The PDK used here is ASAP7 with modified .lib files: the timing, capacitance and power values were changed, while the .lef, .gds and wire RC files are unchanged. All results below are for the modified .lib, and differ from what the original PDK gives.

==> src/rtl/bsg_id_pool_rr_alloc.sv <==
// bsg_id_pool_rr_alloc: shared ID pool with per-requester caps, round-robin grant and owner-tracked dealloc
// clk_i/reset_i: clock, async active-high reset
// req_v_i/grant_o/grant_id_o: per-requester requests, one-hot grant and the ID handed out
// dealloc_v_i/dealloc_id_i: ID return; credit goes back to the recorded owner
// outstanding_o: per-requester held counts (requester 0 in LSBs); empty_o/full_o: pool state; err_o: sticky illegal-dealloc flag
module bsg_id_pool_rr_alloc #(
  parameter int els_p = 4,
  parameter int num_req_p = 3,
  parameter int max_outstanding_p = els_p,
  parameter int id_width_lp = (els_p > 1) ? $clog2(els_p) : 1,
  parameter int req_width_lp = (num_req_p > 1) ? $clog2(num_req_p) : 1,
  parameter int cnt_width_lp = $clog2(max_outstanding_p + 1)
) (
  input  logic                              clk_i,
  input  logic                              reset_i,
  input  logic [num_req_p-1:0]              req_v_i,
  output logic [num_req_p-1:0]              grant_o,
  output logic [id_width_lp-1:0]            grant_id_o,
  input  logic                              dealloc_v_i,
  input  logic [id_width_lp-1:0]            dealloc_id_i,
  output logic [num_req_p*cnt_width_lp-1:0] outstanding_o,
  output logic                              empty_o,
  output logic                              full_o,
  output logic                              err_o
);
  localparam logic [cnt_width_lp-1:0] cap_lp = cnt_width_lp'(max_outstanding_p);
  logic [els_p-1:0] r_alloc;
  logic [req_width_lp-1:0] r_owner [els_p];
  logic [cnt_width_lp-1:0] r_cnt [num_req_p];
  logic [req_width_lp-1:0] r_rr;
  logic r_err;
  logic [num_req_p-1:0] w_elig, w_dec;
  logic [id_width_lp-1:0] w_free;
  logic [req_width_lp-1:0] w_win;
  logic w_gv, w_grant, w_dlegal;
  int w_best, w_dist;
  always_comb begin
    w_free = '0;
    for (int i = els_p - 1; i >= 0; i--) w_free = r_alloc[i] ? w_free : id_width_lp'(i);
  end
  // winner is the eligible requester with the smallest circular distance from the pointer
  always_comb begin
    w_elig = '0;
    w_gv = 1'b0;
    w_win = '0;
    w_best = num_req_p;
    w_dist = 0;
    for (int i = 0; i < num_req_p; i++) begin
      w_elig[i] = req_v_i[i] & (r_cnt[i] < cap_lp);
      w_dist = (i >= int'(r_rr)) ? i - int'(r_rr) : i + num_req_p - int'(r_rr);
      if (w_elig[i] && w_dist < w_best) begin
        w_best = w_dist;
        w_win = req_width_lp'(i);
        w_gv = 1'b1;
      end
    end
  end
  assign w_grant = w_gv & ~full_o & ~reset_i;
  assign grant_o = w_grant ? (num_req_p'(1) << w_win) : '0;
  assign grant_id_o = reset_i ? '0 : w_free;
  assign w_dlegal = dealloc_v_i && (int'(dealloc_id_i) < els_p) && r_alloc[dealloc_id_i];
  assign w_dec = w_dlegal ? (num_req_p'(1) << r_owner[dealloc_id_i]) : '0;
  assign full_o = &r_alloc;
  assign empty_o = ~|r_alloc;
  assign err_o = r_err;
  for (genvar g = 0; g < num_req_p; g++) begin : g_out
    assign outstanding_o[g*cnt_width_lp +: cnt_width_lp] = r_cnt[g];
  end
  always_ff @(posedge clk_i or posedge reset_i) begin
    if (reset_i) begin
      r_alloc <= '0;
      r_rr <= '0;
      r_err <= 1'b0;
      for (int i = 0; i < num_req_p; i++) r_cnt[i] <= '0;
      for (int i = 0; i < els_p; i++) r_owner[i] <= '0;
    end else begin
      if (w_grant) begin
        r_alloc[w_free] <= 1'b1;
        r_owner[w_free] <= w_win;
        r_rr <= (int'(w_win) == num_req_p - 1) ? '0 : w_win + 1'b1;
      end
      if (w_dlegal) r_alloc[dealloc_id_i] <= 1'b0;
      if (dealloc_v_i && !w_dlegal) r_err <= 1'b1;
      // a grant and a return on the same requester cancel out
      for (int i = 0; i < num_req_p; i++)
        if (grant_o[i] != w_dec[i]) r_cnt[i] <= grant_o[i] ? r_cnt[i] + 1'b1 : r_cnt[i] - 1'b1;
    end
  end
`ifndef SYNTHESIS
  int w_sum;
  always_comb begin
    w_sum = 0;
    for (int i = 0; i < num_req_p; i++) w_sum += int'(r_cnt[i]);
  end
  always @(posedge clk_i) begin
    if (!reset_i) begin
      for (int i = 0; i < num_req_p; i++) assert (r_cnt[i] <= cap_lp);
      assert (w_sum == $countones(r_alloc));
      assert ($onehot0(grant_o));
    end
  end
`endif
endmodule

==> config.mk <==
export PLATFORM = asap7
export DESIGN_NAME = bsg_id_pool_rr_alloc
export DESIGN_NICKNAME = d
export VERILOG_FILES = /design/src/rtl/bsg_id_pool_rr_alloc.sv
export SDC_FILE = /design/constraint.sdc
export NUM_CORES = 1
export LEC_CHECK = 0
export ABC_AREA = 1
export BC_NLDM_LIB_FILES = /design/modified/asap7sc7p5t_AO_RVT_FF_nldm_211120.lib /design/modified/asap7sc7p5t_INVBUF_RVT_FF_nldm_220122.lib /design/modified/asap7sc7p5t_OA_RVT_FF_nldm_211120.lib /design/modified/asap7sc7p5t_SIMPLE_RVT_FF_nldm_211120.lib /design/modified/asap7sc7p5t_SEQ_RVT_FF_nldm_220123.lib
export BUFFER_PORTS_ARGS = -buffer_cell BUFx3_ASAP7_75t_R
export CORE_MARGIN = 0.5
export CORE_UTILIZATION = 58
export CORNER = BC
export DETAILED_ROUTE_END_ITERATION = 16
export PLACE_DENSITY = 0.81
export SYNTH_ARGS = -nofsm -noshare
export SYNTH_HDL_FRONTEND = slang
export SYNTH_SLANG_ARGS = --single-unit
==> constraint.sdc <==
# times in ps, capacitances in fF
create_clock -name clk_i -period 360 [get_ports clk_i]
set_clock_uncertainty 15 [all_clocks]
set_input_delay 54 -clock clk_i [delete_from_list [all_inputs] [get_ports clk_i]]
set_output_delay 54 -clock clk_i [all_outputs]
set_load 0.5 [all_outputs]
==> asap7_excerpts/config.mk <==
# Excerpt of asap7/config.mk
# The design's config.mk overrides what is set with ?=.
export DONT_USE_CELLS          = *x1p*_ASAP7* *xp*_ASAP7*
export DONT_USE_CELLS          += SDF* ICG*
export PLACE_DENSITY ?= 0.60
export MIN_ROUTING_LAYER       ?= M2
export MIN_CLK_ROUTING_LAYER   ?= M4
export MAX_ROUTING_LAYER       ?= M7
==> asap7_excerpts/tech.lef <==
# Excerpt of asap7/lef/asap7_tech_1x_201209.lef
LAYER M2
  TYPE ROUTING ;
  DIRECTION HORIZONTAL ;
  WIDTH 0.018 ;
  PITCH 0.045 0.036 ;
END M2
LAYER M3
  TYPE ROUTING ;
  DIRECTION VERTICAL ;
  PITCH 0.036 ;
  WIDTH 0.018 ;
END M3
LAYER M4
  TYPE ROUTING ;
  DIRECTION HORIZONTAL ;
  PITCH 0.048 ;
  WIDTH 0.024 ;
END M4
LAYER M5
  TYPE ROUTING ;
  DIRECTION VERTICAL ;
  PITCH 0.048 ;
  WIDTH 0.024 ;
END M5
LAYER M6
  TYPE ROUTING ;
  DIRECTION HORIZONTAL ;
  PITCH 0.064 ;
  WIDTH 0.032 ;
END M6
LAYER M7
  TYPE ROUTING ;
  DIRECTION VERTICAL ;
  PITCH 0.064 ;
  WIDTH 0.032 ;
  TYPE ROUTING ;
  DIRECTION VERTICAL ;
END M7
# Excerpt of asap7/lef/asap7sc7p5t_28_R_1x_220121a.lef
SITE asap7sc7p5t
  CLASS CORE ;
  SIZE 0.054 BY 0.270 ;
END asap7sc7p5t
==> asap7_excerpts/setRC.tcl <==
# Excerpt of asap7/setRC.tcl
# Resistance in kohm and capacitance in fF, per um of wire. Final timing uses extracted values instead.
set_layer_rc -layer M2 -resistance 4.62311E-02 -capacitance 1.84542E-01
set_layer_rc -layer M3 -resistance 3.63251E-02 -capacitance 1.53955E-01
set_layer_rc -layer M4 -resistance 2.03083E-02 -capacitance 1.89434E-01
set_layer_rc -layer M5 -resistance 1.93005E-02 -capacitance 1.71593E-01
set_layer_rc -layer M6 -resistance 1.18619E-02 -capacitance 1.76146E-01
set_layer_rc -layer M7 -resistance 1.25311E-02 -capacitance 1.47030E-01
set_wire_rc -signal -resistance 3.23151E-02 -capacitance 1.73323E-01
set_wire_rc -clock -resistance 5.13971E-02 -capacitance 1.44549E-01
==> asap7_excerpts/modified/cells.lib <==
/* Modified .lib (not the original ASAP7 values) */
/* Excerpt of the modified library that the flow read. Cells: for some kinds of gate, the type with
   the most instances after synthesis of the first run. Some cells of the worst setup path after
   synthesis of the first run are included. Some of that path's arcs have their delay table, with
   only the index points near the path's slews and loads. Of an arc's conditions, only those that
   set its delay on the path are kept. Further tables are examples, with their first few index
   points only. All files have the units and conditions of the first. Other cells, attributes and
   tables are omitted. */
/* /design/modified/asap7sc7p5t_AO_RVT_FF_nldm_211120.lib (modified) */
library (asap7sc7p5t_AO_RVT_FF_nldm_211120) {
  delay_model : table_lookup;
  capacitive_load_unit (1,ff);
  leakage_power_unit : "1pW";
  time_unit : "1ps";
  voltage_unit : "1V";
  input_threshold_pct_fall : 50;
  input_threshold_pct_rise : 50;
  nom_voltage : 0.77;
  output_threshold_pct_fall : 50;
  output_threshold_pct_rise : 50;
  slew_lower_threshold_pct_fall : 10;
  slew_lower_threshold_pct_rise : 10;
  slew_upper_threshold_pct_fall : 90;
  slew_upper_threshold_pct_rise : 90;
  lu_table_template (delay_template_7x7_x1) {
    variable_1 : input_net_transition;
    variable_2 : total_output_net_capacitance;
  }
  cell (AOI21x1_ASAP7_75t_R) {
    area : 0.11664;
    leakage_power () {
      value : 41.2042;
    }
    pin (Y) {
      direction : output;
      function : "(!A1 * !B) + (!A2 * !B)";
    }
    pin (A1) {
      direction : input;
      capacitance : 1.26459;
    }
    pin (A2) {
      direction : input;
      capacitance : 1.11157;
    }
    pin (B) {
      direction : input;
      capacitance : 1.26645;
    }
  }
  cell (AOI22x1_ASAP7_75t_R) {
    area : 0.1458;
    pin (Y) {
      direction : output;
      function : "(!A1 * !B1) + (!A1 * !B2) + (!A2 * !B1) + (!A2 * !B2)";
      timing () {
        related_pin : "A1";
        timing_sense : negative_unate;
        timing_type : combinational;
        when : "(A2 * !B1 * B2)";
        cell_rise (delay_template_7x7_x1) {
          index_1 ("20, 40, 80");
          index_2 ("0.72, 1.44, 2.88");
          values ( \
            "13.2401, 15.4422, 19.155", \
            "17.2569, 20.0183, 24.8198", \
            "22.781, 26.391, 32.4865" \
          );
        }
      }
    }
    pin (A1) {
      direction : input;
      capacitance : 1.22289;
    }
    pin (A2) {
      direction : input;
      capacitance : 1.36166;
    }
    pin (B1) {
      direction : input;
      capacitance : 1.12525;
    }
    pin (B2) {
      direction : input;
      capacitance : 1.27353;
    }
  }
}
/* /design/modified/asap7sc7p5t_INVBUF_RVT_FF_nldm_220122.lib (modified) */
library (asap7sc7p5t_INVBUF_RVT_FF_nldm_211120) {
  lu_table_template (delay_template_7x7_x1) {
    variable_1 : input_net_transition;
    variable_2 : total_output_net_capacitance;
  }
  cell (BUFx2_ASAP7_75t_R) {
    area : 0.0729;
    leakage_power () {
      value : 46.9684;
    }
    pin (Y) {
      direction : output;
      function : "A";
      timing () {
        related_pin : "A";
        timing_sense : positive_unate;
        timing_type : combinational;
        cell_rise (delay_template_7x7_x1) {
          index_1 ("5, 10");
          index_2 ("1.44, 2.88");
          values ( \
            "12.9613, 15.2973", \
            "14.5188, 16.8487" \
          );
        }
      }
    }
    pin (A) {
      direction : input;
      capacitance : 0.478945;
    }
  }
  cell (INVx1_ASAP7_75t_R) {
    area : 0.04374;
    leakage_power () {
      value : 30.9854;
    }
    pin (Y) {
      direction : output;
      function : "!A";
      timing () {
        related_pin : "A";
        timing_sense : negative_unate;
        timing_type : combinational;
        cell_rise (delay_template_7x7_x1) {
          index_1 ("5, 10");
          index_2 ("11.52, 23.04, 46.08");
          values ( \
            "27.2249, 51.6859, 100.486", \
            "28.5683, 52.9588, 101.831" \
          );
        }
      }
    }
    pin (A) {
      direction : input;
      capacitance : 0.676879;
    }
  }
}
/* /design/modified/asap7sc7p5t_OA_RVT_FF_nldm_211120.lib (modified) */
library (asap7sc7p5t_OA_RVT_FF_nldm_211120) {
  lu_table_template (delay_template_7x7_x1) {
    variable_1 : input_net_transition;
    variable_2 : total_output_net_capacitance;
  }
  cell (OAI21x1_ASAP7_75t_R) {
    area : 0.11664;
    leakage_power () {
      value : 56.7763;
    }
    pin (Y) {
      direction : output;
      function : "(!A1 * !A2) + (!B)";
      timing () {
        related_pin : "B";
        timing_sense : negative_unate;
        timing_type : combinational;
        when : "(!A1 * A2)";
        cell_fall (delay_template_7x7_x1) {
          index_1 ("80, 160");
          index_2 ("2.88, 5.76, 11.52, 23.04");
          values ( \
            "31.5012, 43.8435, 63.8191, 95.3038", \
            "40.144, 56.3763, 82.2176, 122.636" \
          );
        }
      }
    }
    pin (A1) {
      direction : input;
      capacitance : 0.991368;
    }
    pin (A2) {
      direction : input;
      capacitance : 0.863136;
    }
    pin (B) {
      direction : input;
      capacitance : 1.10311;
    }
  }
}
/* /design/modified/asap7sc7p5t_SIMPLE_RVT_FF_nldm_211120.lib (modified) */
library (asap7sc7p5t_SIMPLE_RVT_FF_nldm_250407) {
  lu_table_template (delay_template_7x7) {
    variable_1 : input_net_transition;
    variable_2 : total_output_net_capacitance;
  }
  power_lut_template (power_template_7x7) {
    variable_1 : input_transition_time;
    variable_2 : total_output_net_capacitance;
  }
  cell (AND2x2_ASAP7_75t_R) {
    area : 0.08748;
    cell_leakage_power : 81.3367;
    leakage_power () {
      value : 81.3367;
    }
    pin (Y) {
      direction : output;
      function : "(A * B)";
      timing () {
        related_pin : "A";
        timing_sense : positive_unate;
        timing_type : combinational;
        cell_rise (delay_template_7x7) {
          index_1 ("5, 10, 20");
          index_2 ("1.44, 2.88");
          values ( \
            "18.6179, 21.8059", \
            "19.8606, 23.0455", \
            "22.0784, 25.2802" \
          );
        }
      }
    }
    pin (A) {
      direction : input;
      capacitance : 0.656011;
    }
    pin (B) {
      direction : input;
      capacitance : 0.669333;
    }
  }
  cell (FAx1_ASAP7_75t_R) {
    area : 0.20412;
    cell_leakage_power : 75.6236;
    leakage_power () {
      value : 75.6236;
    }
    pin (CON) {
      direction : output;
      function : "(!A * !B) + (!A * !CI) + (!B * !CI)";
      timing () {
        related_pin : "A";
        timing_sense : negative_unate;
        timing_type : combinational;
        cell_rise (delay_template_7x7) {
          index_1 ("5, 10, 20");
          index_2 ("0.72, 1.44");
          values ( \
            "12.501, 15.8651", \
            "13.7064, 17.0818", \
            "15.9112, 19.2865" \
          );
        }
      }
    }
    pin (SN) {
      direction : output;
      function : "(A * B * !CI) + (A * !B * CI) + (!A * B * CI) + (!A * !B * !CI)";
    }
    pin (A) {
      direction : input;
      capacitance : 2.04328;
    }
    pin (B) {
      direction : input;
      capacitance : 2.24198;
    }
    pin (CI) {
      direction : input;
      capacitance : 1.65129;
    }
  }
  cell (NAND2x1_ASAP7_75t_R) {
    area : 0.08748;
    cell_leakage_power : 53.3066;
    leakage_power () {
      value : 53.3066;
    }
    pin (Y) {
      direction : output;
      function : "(!A) + (!B)";
      timing () {
        related_pin : "B";
        timing_sense : negative_unate;
        timing_type : combinational;
        cell_fall (delay_template_7x7) {
          index_1 ("10, 20, 40");
          index_2 ("0.72, 1.44, 2.88");
          values ( \
            "7.14679, 9.25388, 12.7264", \
            "8.65544, 11.4525, 15.8974", \
            "10.3659, 14.1196, 19.9991" \
          );
        }
      }
      internal_power () {
        related_pin : "B";
        rise_power (power_template_7x7) {
          index_1 ("5, 10");
          index_2 ("0.72, 1.44, 2.88");
          values ( \
            "0.256402, 0.28033, 0.302224", \
            "0.233854, 0.254614, 0.278761" \
          );
        }
      }
    }
    pin (A) {
      direction : input;
      capacitance : 1.23004;
    }
    pin (B) {
      direction : input;
      capacitance : 1.23183;
    }
  }
  cell (NOR2x1_ASAP7_75t_R) {
    area : 0.08748;
    cell_leakage_power : 26.6063;
    leakage_power () {
      value : 26.6063;
    }
    pin (Y) {
      direction : output;
      function : "(!A * !B)";
    }
    pin (A) {
      direction : input;
      capacitance : 1.28554;
    }
    pin (B) {
      direction : input;
      capacitance : 1.30294;
    }
  }
  cell (NOR2x2_ASAP7_75t_R) {
    area : 0.1458;
    pin (Y) {
      direction : output;
      function : "(!A * !B)";
      timing () {
        related_pin : "B";
        timing_sense : negative_unate;
        timing_type : combinational;
        cell_rise (delay_template_7x7) {
          index_1 ("20, 40, 80");
          index_2 ("2.88, 5.76");
          values ( \
            "13.4827, 18.5248", \
            "17.0764, 23.6768", \
            "21.8455, 30.4847" \
          );
        }
      }
    }
    pin (A) {
      direction : input;
      capacitance : 2.48781;
    }
    pin (B) {
      direction : input;
      capacitance : 2.62736;
    }
  }
  cell (OR2x2_ASAP7_75t_R) {
    area : 0.08748;
    cell_leakage_power : 92.9151;
    leakage_power () {
      value : 92.9151;
    }
    pin (Y) {
      direction : output;
      function : "(A) + (B)";
      timing () {
        related_pin : "A";
        timing_sense : positive_unate;
        timing_type : combinational;
        cell_rise (delay_template_7x7) {
          index_1 ("5, 10");
          index_2 ("1.44, 2.88, 5.76");
          values ( \
            "11.1413, 12.9784, 16.2171", \
            "12.3586, 14.191, 17.4357" \
          );
        }
      }
    }
    pin (A) {
      direction : input;
      capacitance : 0.665978;
    }
    pin (B) {
      direction : input;
      capacitance : 0.663569;
    }
  }
  cell (TIEHIx1_ASAP7_75t_R) {
    area : 0.04374;
    cell_leakage_power : 0.648635;
    leakage_power () {
      value : 0.648635;
    }
    pin (H) {
      direction : output;
      function : "1";
    }
  }
  cell (XOR2x2_ASAP7_75t_R) {
    area : 0.16038;
    cell_leakage_power : 148.257;
    leakage_power () {
      value : 148.257;
    }
    pin (Y) {
      direction : output;
      function : "(A * !B) + (!A * B)";
      timing () {
        related_pin : "A";
        timing_sense : non_unate;
        timing_type : combinational;
        cell_rise (delay_template_7x7) {
          index_1 ("5, 10, 20");
          index_2 ("1.44, 2.88, 5.76");
          values ( \
            "16.6643, 18.5294, 21.7042", \
            "17.7229, 19.5909, 22.7651", \
            "19.5638, 21.4334, 24.6096" \
          );
        }
      }
      internal_power () {
        related_pin : "B";
        rise_power (power_template_7x7) {
          index_1 ("5, 10, 20");
          index_2 ("1.44, 2.88, 5.76");
          values ( \
            "2.12657, 2.14878, 2.18543", \
            "2.10644, 2.13314, 2.16213", \
            "2.09503, 2.12008, 2.15256" \
          );
        }
      }
    }
    pin (A) {
      direction : input;
      capacitance : 0.936076;
    }
    pin (B) {
      direction : input;
      capacitance : 1.01684;
    }
  }
}
/* /design/modified/asap7sc7p5t_SEQ_RVT_FF_nldm_220123.lib (modified) */
library (asap7sc7p5t_SEQ_RVT_FF_nldm_220123) {
  lu_table_template (delay_template_7x7) {
    variable_1 : input_net_transition;
    variable_2 : total_output_net_capacitance;
  }
  power_lut_template (passive_power_template_7x1) {
    variable_1 : input_transition_time;
  }
  cell (DFFASRHQNx1_ASAP7_75t_R) {
    area : 0.37908;
    leakage_power () {
      value : 184.951;
    }
    pin (QN) {
      direction : output;
      function : "IQN";
      timing () {
        related_pin : "CLK";
        timing_sense : non_unate;
        timing_type : rising_edge;
        cell_rise (delay_template_7x7) {
          index_1 ("5, 10");
          index_2 ("0.72, 1.44");
          values ( \
            "42.116, 46.1424", \
            "43.8433, 47.8811" \
          );
        }
      }
    }
    pin (CLK) {
      direction : input;
      capacitance : 0.513215;
      internal_power () {
        when : "(!D * !RESETN * !SETN * !QN)";
        rise_power (passive_power_template_7x1) {
          index_1 ("5, 10");
          values ( \
            "0.344535, 0.33955" \
          );
        }
      }
    }
    pin (D) {
      direction : input;
      capacitance : 0.635898;
    }
    pin (RESETN) {
      direction : input;
      capacitance : 0.818967;
    }
    pin (SETN) {
      direction : input;
      capacitance : 1.18775;
    }
    ff (IQN,IQNN) {
      clear : "!SETN";
      clocked_on : "CLK";
      next_state : "!D";
      preset : "!RESETN";
    }
  }
}
(results with the modified .lib)
; Use of the excerpt's cells after synthesis of the first run
[synth_cell_usage]
columns = cell, count, total_area_um2
row1 = INVx1, 38, 1.662
row2 = DFFASRHQNx1, 24, 9.098
row3 = NAND2x1, 22, 1.925
row4 = NOR2x1, 17, 1.487
row5 = AOI21x1, 16, 1.866
row6 = OR2x2, 13, 1.137
row7 = XOR2x2, 12, 1.925
row8 = OAI21x1, 5, 0.583
row9 = BUFx2, 4, 0.292
row10 = AOI22x1, 2, 0.292
row11 = NOR2x2, 2, 0.292
row12 = AND2x2, 2, 0.175
row13 = FAx1, 1, 0.204
row14 = TIEHIx1, 1, 0.044
row15 = other types (12), 32, 3.412
row16 = total, 191, 24.392

; Worst setup path after synthesis of the first run, arc by arc
; OpenSTA, ideal clock, no wires.
[synth_launch]
path_type = input port to flip-flop
port_arrival_ps = 54.0
[synth_path_arcs]
columns = cell, pins, edges, input_slew_ps, output_load_fF, arc_delay_ps
row1 = INVx1, A to Y, fall to rise, 0.0, 20.76, 45.6
row2 = OAI21x1, B to Y, rise to fall, 100.6, 7.26, 52.7
row3 = NOR2x2, A to Y, fall to rise, 69.7, 4.49, 23.0
row4 = AOI21x1, B to Y, rise to fall, 28.9, 9.36, 28.1
row5 = NOR2x2, B to Y, fall to rise, 47.9, 4.21, 21.3
row6 = NAND2x1, B to Y, rise to fall, 28.0, 2.32, 15.6
row7 = AOI22x1, A1 to Y, fall to rise, 20.5, 0.64, 13.1
[synth_capture]
arrival_ps = 253.3
required_ps = 327.3
setup_slack_ps = 74.1

(results with the modified .lib)
==> results of run 1 <==
[layout by cell type, fill, tap and decap left out, types with 2 or more instances in the layout]
| cell type | netlist | final |
|---|---|---|
| OAI21x1 | 5 | 5 |
| XNOR2x2 | 2 | 2 |
| AO21x1 | 10 | 10 |
| NAND2x1 | 22 | 22 |
| NOR2x2 | 2 | 2 |
| BUFx2 | 4 | 3 |
| NOR2x1 | 17 | 17 |
| BUFx3 | 0 | 25 |
| OR2x2 | 13 | 13 |
| AOI22x1 | 2 | 2 |
| XOR2x2 | 12 | 12 |
| TIEHIx1 | 1 | 24 |
| AOI21x1 | 16 | 16 |
| DFFASRHQNx1 | 24 | 24 |
| OR3x1 | 6 | 6 |
| INVx1 | 38 | 38 |
| AND2x2 | 2 | 2 |
| OR4x2 | 4 | 4 |
| OA21x2 | 2 | 2 |
[cell families after synthesis]
family	count (synthesis)	share of synthesized area, %
AOI/OAI and AO/OA	36	16.38
xor gates and xnor gates	14	9.205
adders and majority gates	1	0.8368
DFF	24	37.30
and+or+nand+nor	71	26.90
buffers and inverters	44	9.205
other	1	0.1793
[registers in the layout, summed over array words and instances (netlist names)]
| name | count |
|---|---|
| err_o | 1 |
| outstanding_o | 9 |
| r_alloc | 4 |
| r_owner | 8 |
| r_rr | 2 |
[synthesized netlist by cell type, drive strengths merged]
cell type and instances:
AOI21 16, INV 38, XNOR2 2, OAI21 5, DFFASRHQN 24, OR4 5, TIEHI 1, AND4 1
FA 1, AO21 10, OR5 1, AND2 2, NAND2 22, AND3 1, OR2 13, NOR2 19
OR3 7, OA21 2, AOI22 2, XOR2 12, BUF 6, AOI211 1
[worst max-delay path by stage]
stage	slack, ps	endpoint	startpoint	cells after the start
global placement	68	r_owner[2]$_DFFE_PP0P_	r_alloc[0]$_DFF_PP0_	7
CTS	26	grant_o[1]	r_alloc[0]$_DFF_PP0_	6
floorplan	74	r_alloc[3]$_DFF_PP0_	reset_i	7
finish	24	grant_o[1]	r_alloc[0]$_DFF_PP0_	6
global route	14	grant_o[1]	r_alloc[0]$_DFF_PP0_	6
detailed placement	65	r_owner[0]$_DFFE_PP0P_	r_alloc[0]$_DFF_PP0_	7
[worst register-to-register path: cells and delay by family, from the launching register on]
| kind | cells | stage delay, ps |
|---|---|---|
| AO/OA/AOI/OAI | 3 | 105 |
| flip-flops | 1 | 78 |
| AND/OR/NAND/NOR | 4 | 97 |
[power breakdown]
part | total [mW] | switching, mW | internal (mW)
clock | 0.0900 | 0.0331 | 0.0569
combinational | 0.451 | 0.194 | 0.258
sequential | 0.223 | 0.0502 | 0.173
total | 0.765 | 0.277 | 0.488
[routing by layer]
| metal | vias up | GRT usage (%) | wire length, um |
|---|---|---|---|
| M1 | 655 | - | - |
| M2 | 912 | 22.83 | 149 |
| M3 | 93 | 19.09 | 206 |
| M4 | 22 | 2.214 | 35 |
| M5 | 0 | 2.409 | 11 |
| M6 | 0 | 0 | 0 |
| M7 | - | 0 | 0 |
[final cells by class]
cell class | instances | area, um2 | share of cell area (%)
Clock buffer | 4 | 0.5395 | 1.868
Inverter | 38 | 1.662 | 5.755
Multi-Input combinational cell | 122 | 13.01 | 45.03
Sequential cell | 24 | 9.098 | 31.50
Tap cell | 46 | 1.341 | 4.644
Tie cell | 24 | 1.050 | 3.635
Timing Repair Buffer | 25 | 2.187 | 7.572
[through the flow]
step | utilization (%) | power (mW) | std cells
2_1_floorplan | - | 0.6116 | 214
4_1_cts | 72.38 | 0.7657 | 283
6_report | 72.38 | 0.7645 | 283
3_5_place_dp | 71.03 | 0.6774 | 279
5_1_grt | 72.38 | 0.7875 | 283
3_3_place_gp | 71.03 | 0.6744 | 279
==> results by group, run 1 <==
Critical path
  – WP data arrival: 267 ps
  – CP max-delay cell: DFFASRHQNx1
  – Family with the most delay on the worst path: simple AND/OR/NAND/NOR gates
  – Max incr delay on CP: 78 ps
  – CP max FO: 8
  – R2r endpoint: r_owner[0]$_DFFE_PP0P_
  – Kind of critical path: flip-flop to output pin
  – Reg2Reg Depth: 7
  – Crit path required time: 291 ps
  – Critical R2R Launch: r_alloc[0]$_DFF_PP0_
  – CP Buf/Inv Count: 2
  – CP Capture Type: output pin
  – Flop-to-flop setup slack: 55 ps
  – CP Launch Type: flip-flop
  – CP Cell Sequence: OR2x2, OAI21x1, NOR2x2, NAND2x1, INVx1, BUFx3

Finish
  – Number of inserted diodes: 0
  – # fillers: ~220
  – Final nets: 247
  – Proportion of layout cells with a drive suffix above 1: 28.69%
  – Final Cell Area: roughly 29 um2
  – Synth-to-Final Area Change: 18.41%

Min path
  – Hold_sp: dealloc_v_i
  – WHS Endpoint: err_o$_DFFE_PP0P_
  – Min-delay worst type: input port to flip-flop
  – Min-Delay Path Depth: 2

Pwr
  – Peak VDD IR: 8.497 mV
  – Leak pwr: 12.03 nW
  – Power Density: 26,470 nW/um2

Yosys
  – Synth Cell Area: 24.39 um2
  – Synth area leaders: DFFASRHQNx1 (37%), NAND2x1 (7.9%), XOR2x2 (7.9%)
  – Area share of the largest cell type after synthesis: 37.30%
  – Synth area leader: DFFASRHQNx1
  – Seq/Total Area, Yosys: 37.30%
  – Yosys warns: 1
  – Synth Area per Inst: 0.1277 um2
  – Synth cell types: 26
  – Synth Instances: 191
  – Synth Register Bits: 24

STA
  – RSZ-0062 raised after global routing: false
  – Hold Vio Cnt, Final: 0
  – Slew Limit Fails: 0
  – Setup violators final: 0
  – Relative max-transition margin: approximately 77%
  – Worst slew pin tran: 72.83 ps
  – Worst hold slack: 8.062 ps
  – Fin crit period: between 300 and 400 ps
  – Post-route setup slack: 23.60 ps
  – Setup_tns: 0 ps
  – Period utilization: 93.44%
  – F_max: 2.973 GHz

Clock network
  – Cts hold-fix bufs: 0
  – TritonCTS clock tree: built
  – Root Buffer: BUFx2
  – Worst-path clk slew: 33 ps
  – Post-CTS Setup Bufs: 0
  – CTS Buffer Depth: 2
  – Clock buffers created by TritonCTS: 3
  – Post-CTS Resized: 0
  – Sink Count: 24
  – Worst-Skew Late Latency: 38 ps
  – H-tree depth: 1

Global route
  – First-pass GRT wire length: 685 um
  – Total gr overflow: 0
  – Total Routing Usage GR: 9.514%
  – Vias in the first global route: 1,571
  – Largest net degree at the start of global routing: 25

Die
  – CORE AREA: 39.91 um2
  – Horiz. Die Dim: between 7 and 8 um
  – Die ar.: 56.03 um2
  – Initial core utilization: 61.13%
  – Die height: 7.485 um
  – # rows: 23
  – I/O pins: 25

Routing
  – Per-cell routed wire length: 1.424 um
  – Mean number of vias per cell: 5.943
  – Initial DRC Count: 25
  – Post-route ant nets: 0
  – Total wire length: between 400 and 500 um
  – Vias: about 1.7k
  – Initial DRT Pass Iterations: 2
  – DRC: 0

Placed design
  – Worst slack at placement: 64.57 ps
  – Placement Cell Area: 28.34 um2
  – DP HPWL: 317.6 um
  – RD Place Congestion: 0.5053
  – Port-buffer cells: 24

Outcome
  – Outcome: finished, final reports clean

Run
  – Max-cap check violation count: 0
(Power assumes the default switching activity.)
==> run 2: changes to the inputs <==
CORE_UTILIZATION = 40   (was 58)
PLACE_DENSITY = not set   (was 0.81)
(results with the modified .lib)
==> results by group, run 2 (synthesis gave the netlist of run 1 again) <==
Finish
  – Commonest non-fill, non-tap cell in the layout: INVx1
  – Synth-to-Final Area Change: 18.65%
  – # fillers: 347 (+59%)
  – Commonest non-fill, non-tap cells in the layout: INVx1 (38), BUFx3 (26), DFFASRHQNx1 (24), TIEHIx1 (24), NAND2x1 (22)
  – Number of inserted diodes: 0 (unchanged)
  – Final core utilization: 49.58% (-23 points)
  – Non-filler cells, final: 293 (+3.5%)
  – Final nets: 248 (+0.40%)
  – Proportion of layout cells with a drive suffix above 1: 28.69% (unchanged)
  – Number of flip-flops in the largest register: 9 (unchanged)

Routing
  – Total wire length: 422 um (+4.7%)
  – Mean number of vias per cell: 5.648 (-5.0%)
  – Vias: 1,655 (-1.6%)
  – DRC: 0 (unchanged)
  – Initial DRT Pass Iterations: 3 (+1)
  – Initial DRC Count: 26 (+4.0%)
  – Post-route ant nets: 0 (unchanged)
  – Per-cell routed wire length: 1.440 um (+1.1%)

STA
  – Worst hold slack: 9.454 ps (+1.393 ps)
  – F_max: 3.101 GHz (+4.3%)
  – Hold Vio Cnt, Final: 0 (unchanged)
  – Slew Limit Fails: 0 (unchanged)
  – RSZ-0062 raised after global routing: false
  – Period utilization: 89.58% (-3.9 points)
  – Setup violators final: 0 (unchanged)
  – Fin crit period: 322.5 ps (-13.91 ps)
  – Relative max-transition margin: 77.39% (+0.15 points)
  – Setup_tns: 0 ps (unchanged)
  – Worst slew pin tran: 72.34 ps (-0.4888 ps)

Clock network
  – Post-CTS Setup Bufs: 0 (unchanged)
  – Clock buffers created by TritonCTS: 3 (unchanged)
  – Cts hold-fix bufs: 0 (unchanged)
  – Worst-path clk slew: 31 ps (-3 ps)
  – Post-CTS Resized: 0 (unchanged)
  – H-tree depth: 1 (unchanged)
  – Root Buffer: BUFx2
  – Sink Count: 24 (unchanged)
  – CTS Buffer Depth: 2 (unchanged)
  – Worst-Skew Late Latency: 36 ps (-2 ps)
  – TritonCTS clock tree: built

Outcome
  – Outcome: finished, final reports clean

Die
  – I/O pins: 25 (unchanged)
  – # rows: 28 (+22%)
  – Die ar.: 77.60 um2 (+39%)
  – Horiz. Die Dim: 8.809 um (+18%)
  – Die height: 8.809 um (+18%)
  – CORE AREA: 58.38 um2 (+46%)
  – Initial core utilization: 41.78% (-19 points)

Critical path
  – WP data arrival: 253 ps (-14 ps)
  – Kind of critical path: flip-flop to output pin
  – Max incr delay on CP: 67 ps (-11 ps)
  – CP max-delay cell: DFFASRHQNx1
  – CP Launch Type: flip-flop
  – Family with the most delay on the worst path: simple AND/OR/NAND/NOR gates
  – CP Capture Type: output pin
  – Crit path required time: 291 ps (about the same)
  – CP Cell Sequence: OR2x2, OAI21x1, NOR2x2, NAND2x1, INVx1, BUFx3
  – CP Buf/Inv Count: 2 (unchanged)
  – CP max FO: 8 (unchanged)

Pwr
  – Leak pwr: 11.89 nW (-1.1%)
  – Peak VDD IR: 4.773 mV (-44%)
  – Sw frac: 37.71% (+1.5 points)
  – Tot Pwr: 0.7263 mW (-5.0%)
  – Clock Power Share: 6.7% (-5.1 points)
  – Psw: 0.2739 mW (-1.0%)
  – Power Density: 25,100 nW/um2 (-5.2%)
  – Seq pwr share: 30.1% (+0.9 points)
  – Logic pwr share: 63.3% (+4.3 points)
  – Internal power: 0.4524 mW (-7.2%)

Placed design
  – RD Place Congestion: 0.5086 (+0.65%)
  – Port-buffer cells: 24 (unchanged)
  – Dpl cells: 290 (+3.9%)
  – DP HPWL: 330.5 um (+4.1%)

Global route
  – First-pass GRT wire length: 709 um (+3.5%)
  – Total gr overflow: 0 (unchanged)
  – Vias in the first global route: 1,571 (unchanged)
  – Largest net degree at the start of global routing: 25 (unchanged)
  – Total Routing Usage GR: 7.165% (-2.3 points)

Min path
  – Min-delay worst type: input port to flip-flop

Run
  – Max-cap check violation count: 0 (unchanged)
==> run 2: power by group through the flow <==
stage          Clock (mW)  Combinational, mW  Sequential, mW
2_1_floorplan           0              0.403           0.209
3_3_place_gp            0              0.460           0.222
3_5_place_dp            0              0.461           0.222
4_1_cts            0.0501              0.462           0.219
5_1_grt            0.0518              0.479           0.222
6_report           0.0486              0.459           0.218
==> run 2: worst paths after layout <==
check / startpoint / endpoint / slack, ps / cells past startpoint
worst max-delay path: r_alloc[1]$_DFF_PP0_ / grant_o[1] / 38 / 6
worst min-delay path: dealloc_v_i / err_o$_DFFE_PP0P_ / 9 / 2
worst max register to register: r_alloc[1]$_DFF_PP0_ / r_owner[4]$_DFFE_PP0P_ / 67 / 7
worst min register to register: r_owner[7]$_DFFE_PP0P_ / r_owner[7]$_DFFE_PP0P_ / 30 / 1
max in group asynchronous: reset_i / r_owner[4]$_DFFE_PP0P_ / 290 / 3
min in group asynchronous: reset_i / outstanding_o[7]$_DFFE_PP0P_ / 20 / 3
==> run 2: stage by stage <==
stage | setup WS [ps] | cell area [um2]
2_1_floorplan | 74.06 | 25.40
3_3_place_gp | 77.06 | 28.72
3_5_place_dp | 74.64 | 28.72
4_1_cts | 38.30 | 28.94
5_1_grt | 25.92 | 28.94
6_report | 37.51 | 28.94
==> run 2: metal layers <==
metal / global-route usage [%] / wire (um) / up-vias
M4: 1.335 / 22 / 18
M1: - / - / 656
M3: 13.57 / 201 / 67
M5: 2.173 / 13 / 0
M2: 17.87 / 185 / 914
M6: 0 / 0 / 0
M7: 0 / 0 / -
==> run 2: final cells by class <==
| cell class | instances | area (um2) | area share [%] |
|---|---|---|---|
| well taps | 56 | 1.633 | 5.642 |
| flip-flops and latches | 24 | 9.098 | 31.44 |
| inverters | 38 | 1.662 | 5.743 |
| clock buffers | 3 | 0.2187 | 0.7557 |
| repair buffers | 26 | 2.274 | 7.859 |
| multi-input cells | 122 | 13.01 | 44.94 |
| tie cells | 24 | 1.050 | 3.627 |
==> run 3: changes to the inputs <==
CORE_MARGIN = 1   (was 0.5)
(results with the modified .lib)
==> results by group, run 3 (synthesis gave the netlist of run 1 again) <==
Routing
  – Total wire length: 426 um (+0.95%)
  – Wire length on M4: 26 um (+18%)
  – WL M2: 191 um (+3.2%)
  – Per-cell routed wire length: 1.449 um (+0.60%)
  – DRC: 0 (unchanged)
  – Initial DRC Count: 13 (-50%)
  – Initial DRT Pass Iterations: 2 (-1)
  – Post-route ant nets: 0 (unchanged)
  – Mean number of vias per cell: 5.643 (about the same)
  – Vias: 1,659 (+0.24%)
  – M3 WL post-DR: 195 um (-3.0%)

STA
  – F_max: 3.108 GHz (+0.24%)
  – Setup_tns: 0 ps (unchanged)
  – Setup violators final: 0 (unchanged)
  – Slew Limit Fails: 0 (unchanged)
  – Period utilization: 89.37% (-0.21 points)
  – Relative max-transition margin: 77.05% (-0.34 points)
  – Post-route setup slack: 38.29 ps (+0.7717 ps)
  – RSZ-0062 raised after global routing: false
  – Worst slew pin tran: 73.44 ps (+1.098 ps)
  – Hold Vio Cnt, Final: 0 (unchanged)
  – Fin crit period: 321.7 ps (-0.7717 ps)

Die
  – I/O pins: 25 (unchanged)
  – Die height: 9.809 um (+11%)
  – # rows: 28 (unchanged)
  – Die ar.: 96.22 um2 (+24%)
  – Initial core utilization: 41.49% (-0.29 points)
  – Horiz. Die Dim: 9.809 um (+11%)
  – CORE AREA: 58.79 um2 (+0.70%)

Clock network
  – Cts hold-fix bufs: 0 (unchanged)
  – Post-CTS Resized: 0 (unchanged)
  – Sink Count: 24 (unchanged)
  – Worst-path clk slew: 31 ps (about the same)
  – TritonCTS clock tree: built
  – Root Buffer: BUFx2
  – Clock buffers created by TritonCTS: 3 (unchanged)
  – Worst-Skew Late Latency: 37 ps (about the same)
  – H-tree depth: 1 (unchanged)
  – CTS Buffer Depth: 2 (unchanged)
  – Post-CTS Setup Bufs: 0 (unchanged)

Outcome
  – Outcome: finished, final reports clean

Global route
  – M3 Usage GRT: 10.75% (-2.8 points)
  – Grt M4 use: 1.299% (-0.036 points)
  – Vias in the first global route: 1,537 (-2.2%)
  – M2 usage: 13.19% (-4.7 points)
  – Largest net degree at the start of global routing: 25 (unchanged)
  – First-pass GRT wire length: 695 um (-2.0%)
  – Total Routing Usage GR: 5.582% (-1.6 points)
  – Total gr overflow: 0 (unchanged)
  – Most Used Layer, Global Route: M2

Placed design
  – RD Place Congestion: 0.5186 (+2.0%)
  – Port-buffer cells: 24 (unchanged)
  – Worst slack at placement: 74.60 ps (-0.03390 ps)
  – DP HPWL: 341.6 um (+3.4%)
  – Placement Cell Area: 28.72 um2 (unchanged)

Finish
  – Commonest non-fill, non-tap cells in the layout: INVx1 (38), BUFx3 (26), DFFASRHQNx1 (24), TIEHIx1 (24), NAND2x1 (22)
  – Final nets: 248 (unchanged)
  – Area of the multi-input gates: 13.01 um2 (unchanged)
  – Synth-to-Final Area Change: 19.25%
  – Final Cell Area: 29.09 um2 (+0.50%)
  – Commonest non-fill, non-tap cell in the layout: INVx1
  – Proportion of layout cells with a drive suffix above 1: 28.99% (+0.30 points)
  – # fillers: 354 (+2.0%)
  – Number of inserted diodes: 0 (unchanged)
  – Number of flip-flops in the largest register: 9 (unchanged)
  – Final core utilization: 49.48% (-0.096 points)
  – Sequential Area: 9.098 um2 (unchanged)

Pwr
  – Power Density: 25,570 nW/um2 (+1.9%)
  – Leak pwr: 11.96 nW (+0.59%)
  – Peak VDD IR: 4.290 mV (-10%)

Critical path
  – WP data arrival: 253 ps (about the same)
  – Max incr delay on CP: 76 ps (+9 ps)
  – CP max FO: 7 (-1)
  – CP Capture Type: output pin
  – CP Launch Type: flip-flop
  – Kind of critical path: flip-flop to output pin
  – CP max-delay cell: DFFASRHQNx1
  – CP Cell Sequence: OR2x2, OAI21x1, NOR2x2, NAND2x1, INVx1, BUFx3
  – Crit path required time: 291 ps (about the same)

Run
  – Max-cap check violation count: 0 (unchanged)

Min path
  – Min-delay worst type: input port to flip-flop
run 3: cell count changes in the layout (fill, tap and decap cells not counted):
cell / before / now
BUFx6f: 0 / 1
run 3: report_power, final:
group	internal, mW	switching, mW	total (mW)
Clock	0.0329	0.0319	0.0648
Sequential	0.173	0.0454	0.218
Combinational	0.262	0.199	0.461
run 3: routing by layer:
metal  vias to the layer above  part of all wire, %
M2                         911                   45
M5                           0                  2.8
M1                         657                    -
M4                          21                  6.1
M7                           -                    0
M6                           0                    0
M3                          70                   46
run 3: stage by stage:
stage / cells / total power [mW] / hold slack [ps]
global route: 294 / 0.7688 / 6.984
global placement: 290 / 0.6843 / 30.75
detailed placement: 290 / 0.6835 / 29.91
finish: 294 / 0.7437 / 9.215
CTS: 294 / 0.7477 / 7.753
floorplan: 214 / 0.6116 / 27.58
run 3: critical path, delay by kind of cell (launching register included):
family | cells | cell delay, ps
and+or+nand+nor | 3 | 75
DFF | 1 | 76
AOI/OAI and AO/OA | 1 | 34
buffers and inverters | 2 | 28
run 3: final timing paths:
kind                                        start                            to  slack (ps)  depth (start not counted)
min reg2reg                r_owner[7]$_DFFE_PP0P_        r_owner[7]$_DFFE_PP0P_          30                          1
max                          r_alloc[2]$_DFF_PP0_                    grant_o[1]          38                          6
max reg2reg                  r_alloc[2]$_DFF_PP0_        r_owner[4]$_DFFE_PP0P_          67                          7
min in group asynchronous                 reset_i        r_owner[1]$_DFFE_PP0P_          19                          3
max in group asynchronous                 reset_i  outstanding_o[1]$_DFFE_PP0P_         292                          3
min                                   dealloc_v_i             err_o$_DFFE_PP0P_           9                          2
run 3: final cells by class:
class                   count  area share, %
clock buffers               4          1.253
inverters                  38          5.714
multi-input cells         122          44.71
flip-flops and latches     24          31.28
well taps                  56          5.614
tie cells                  24          3.609
repair buffers             26          7.820
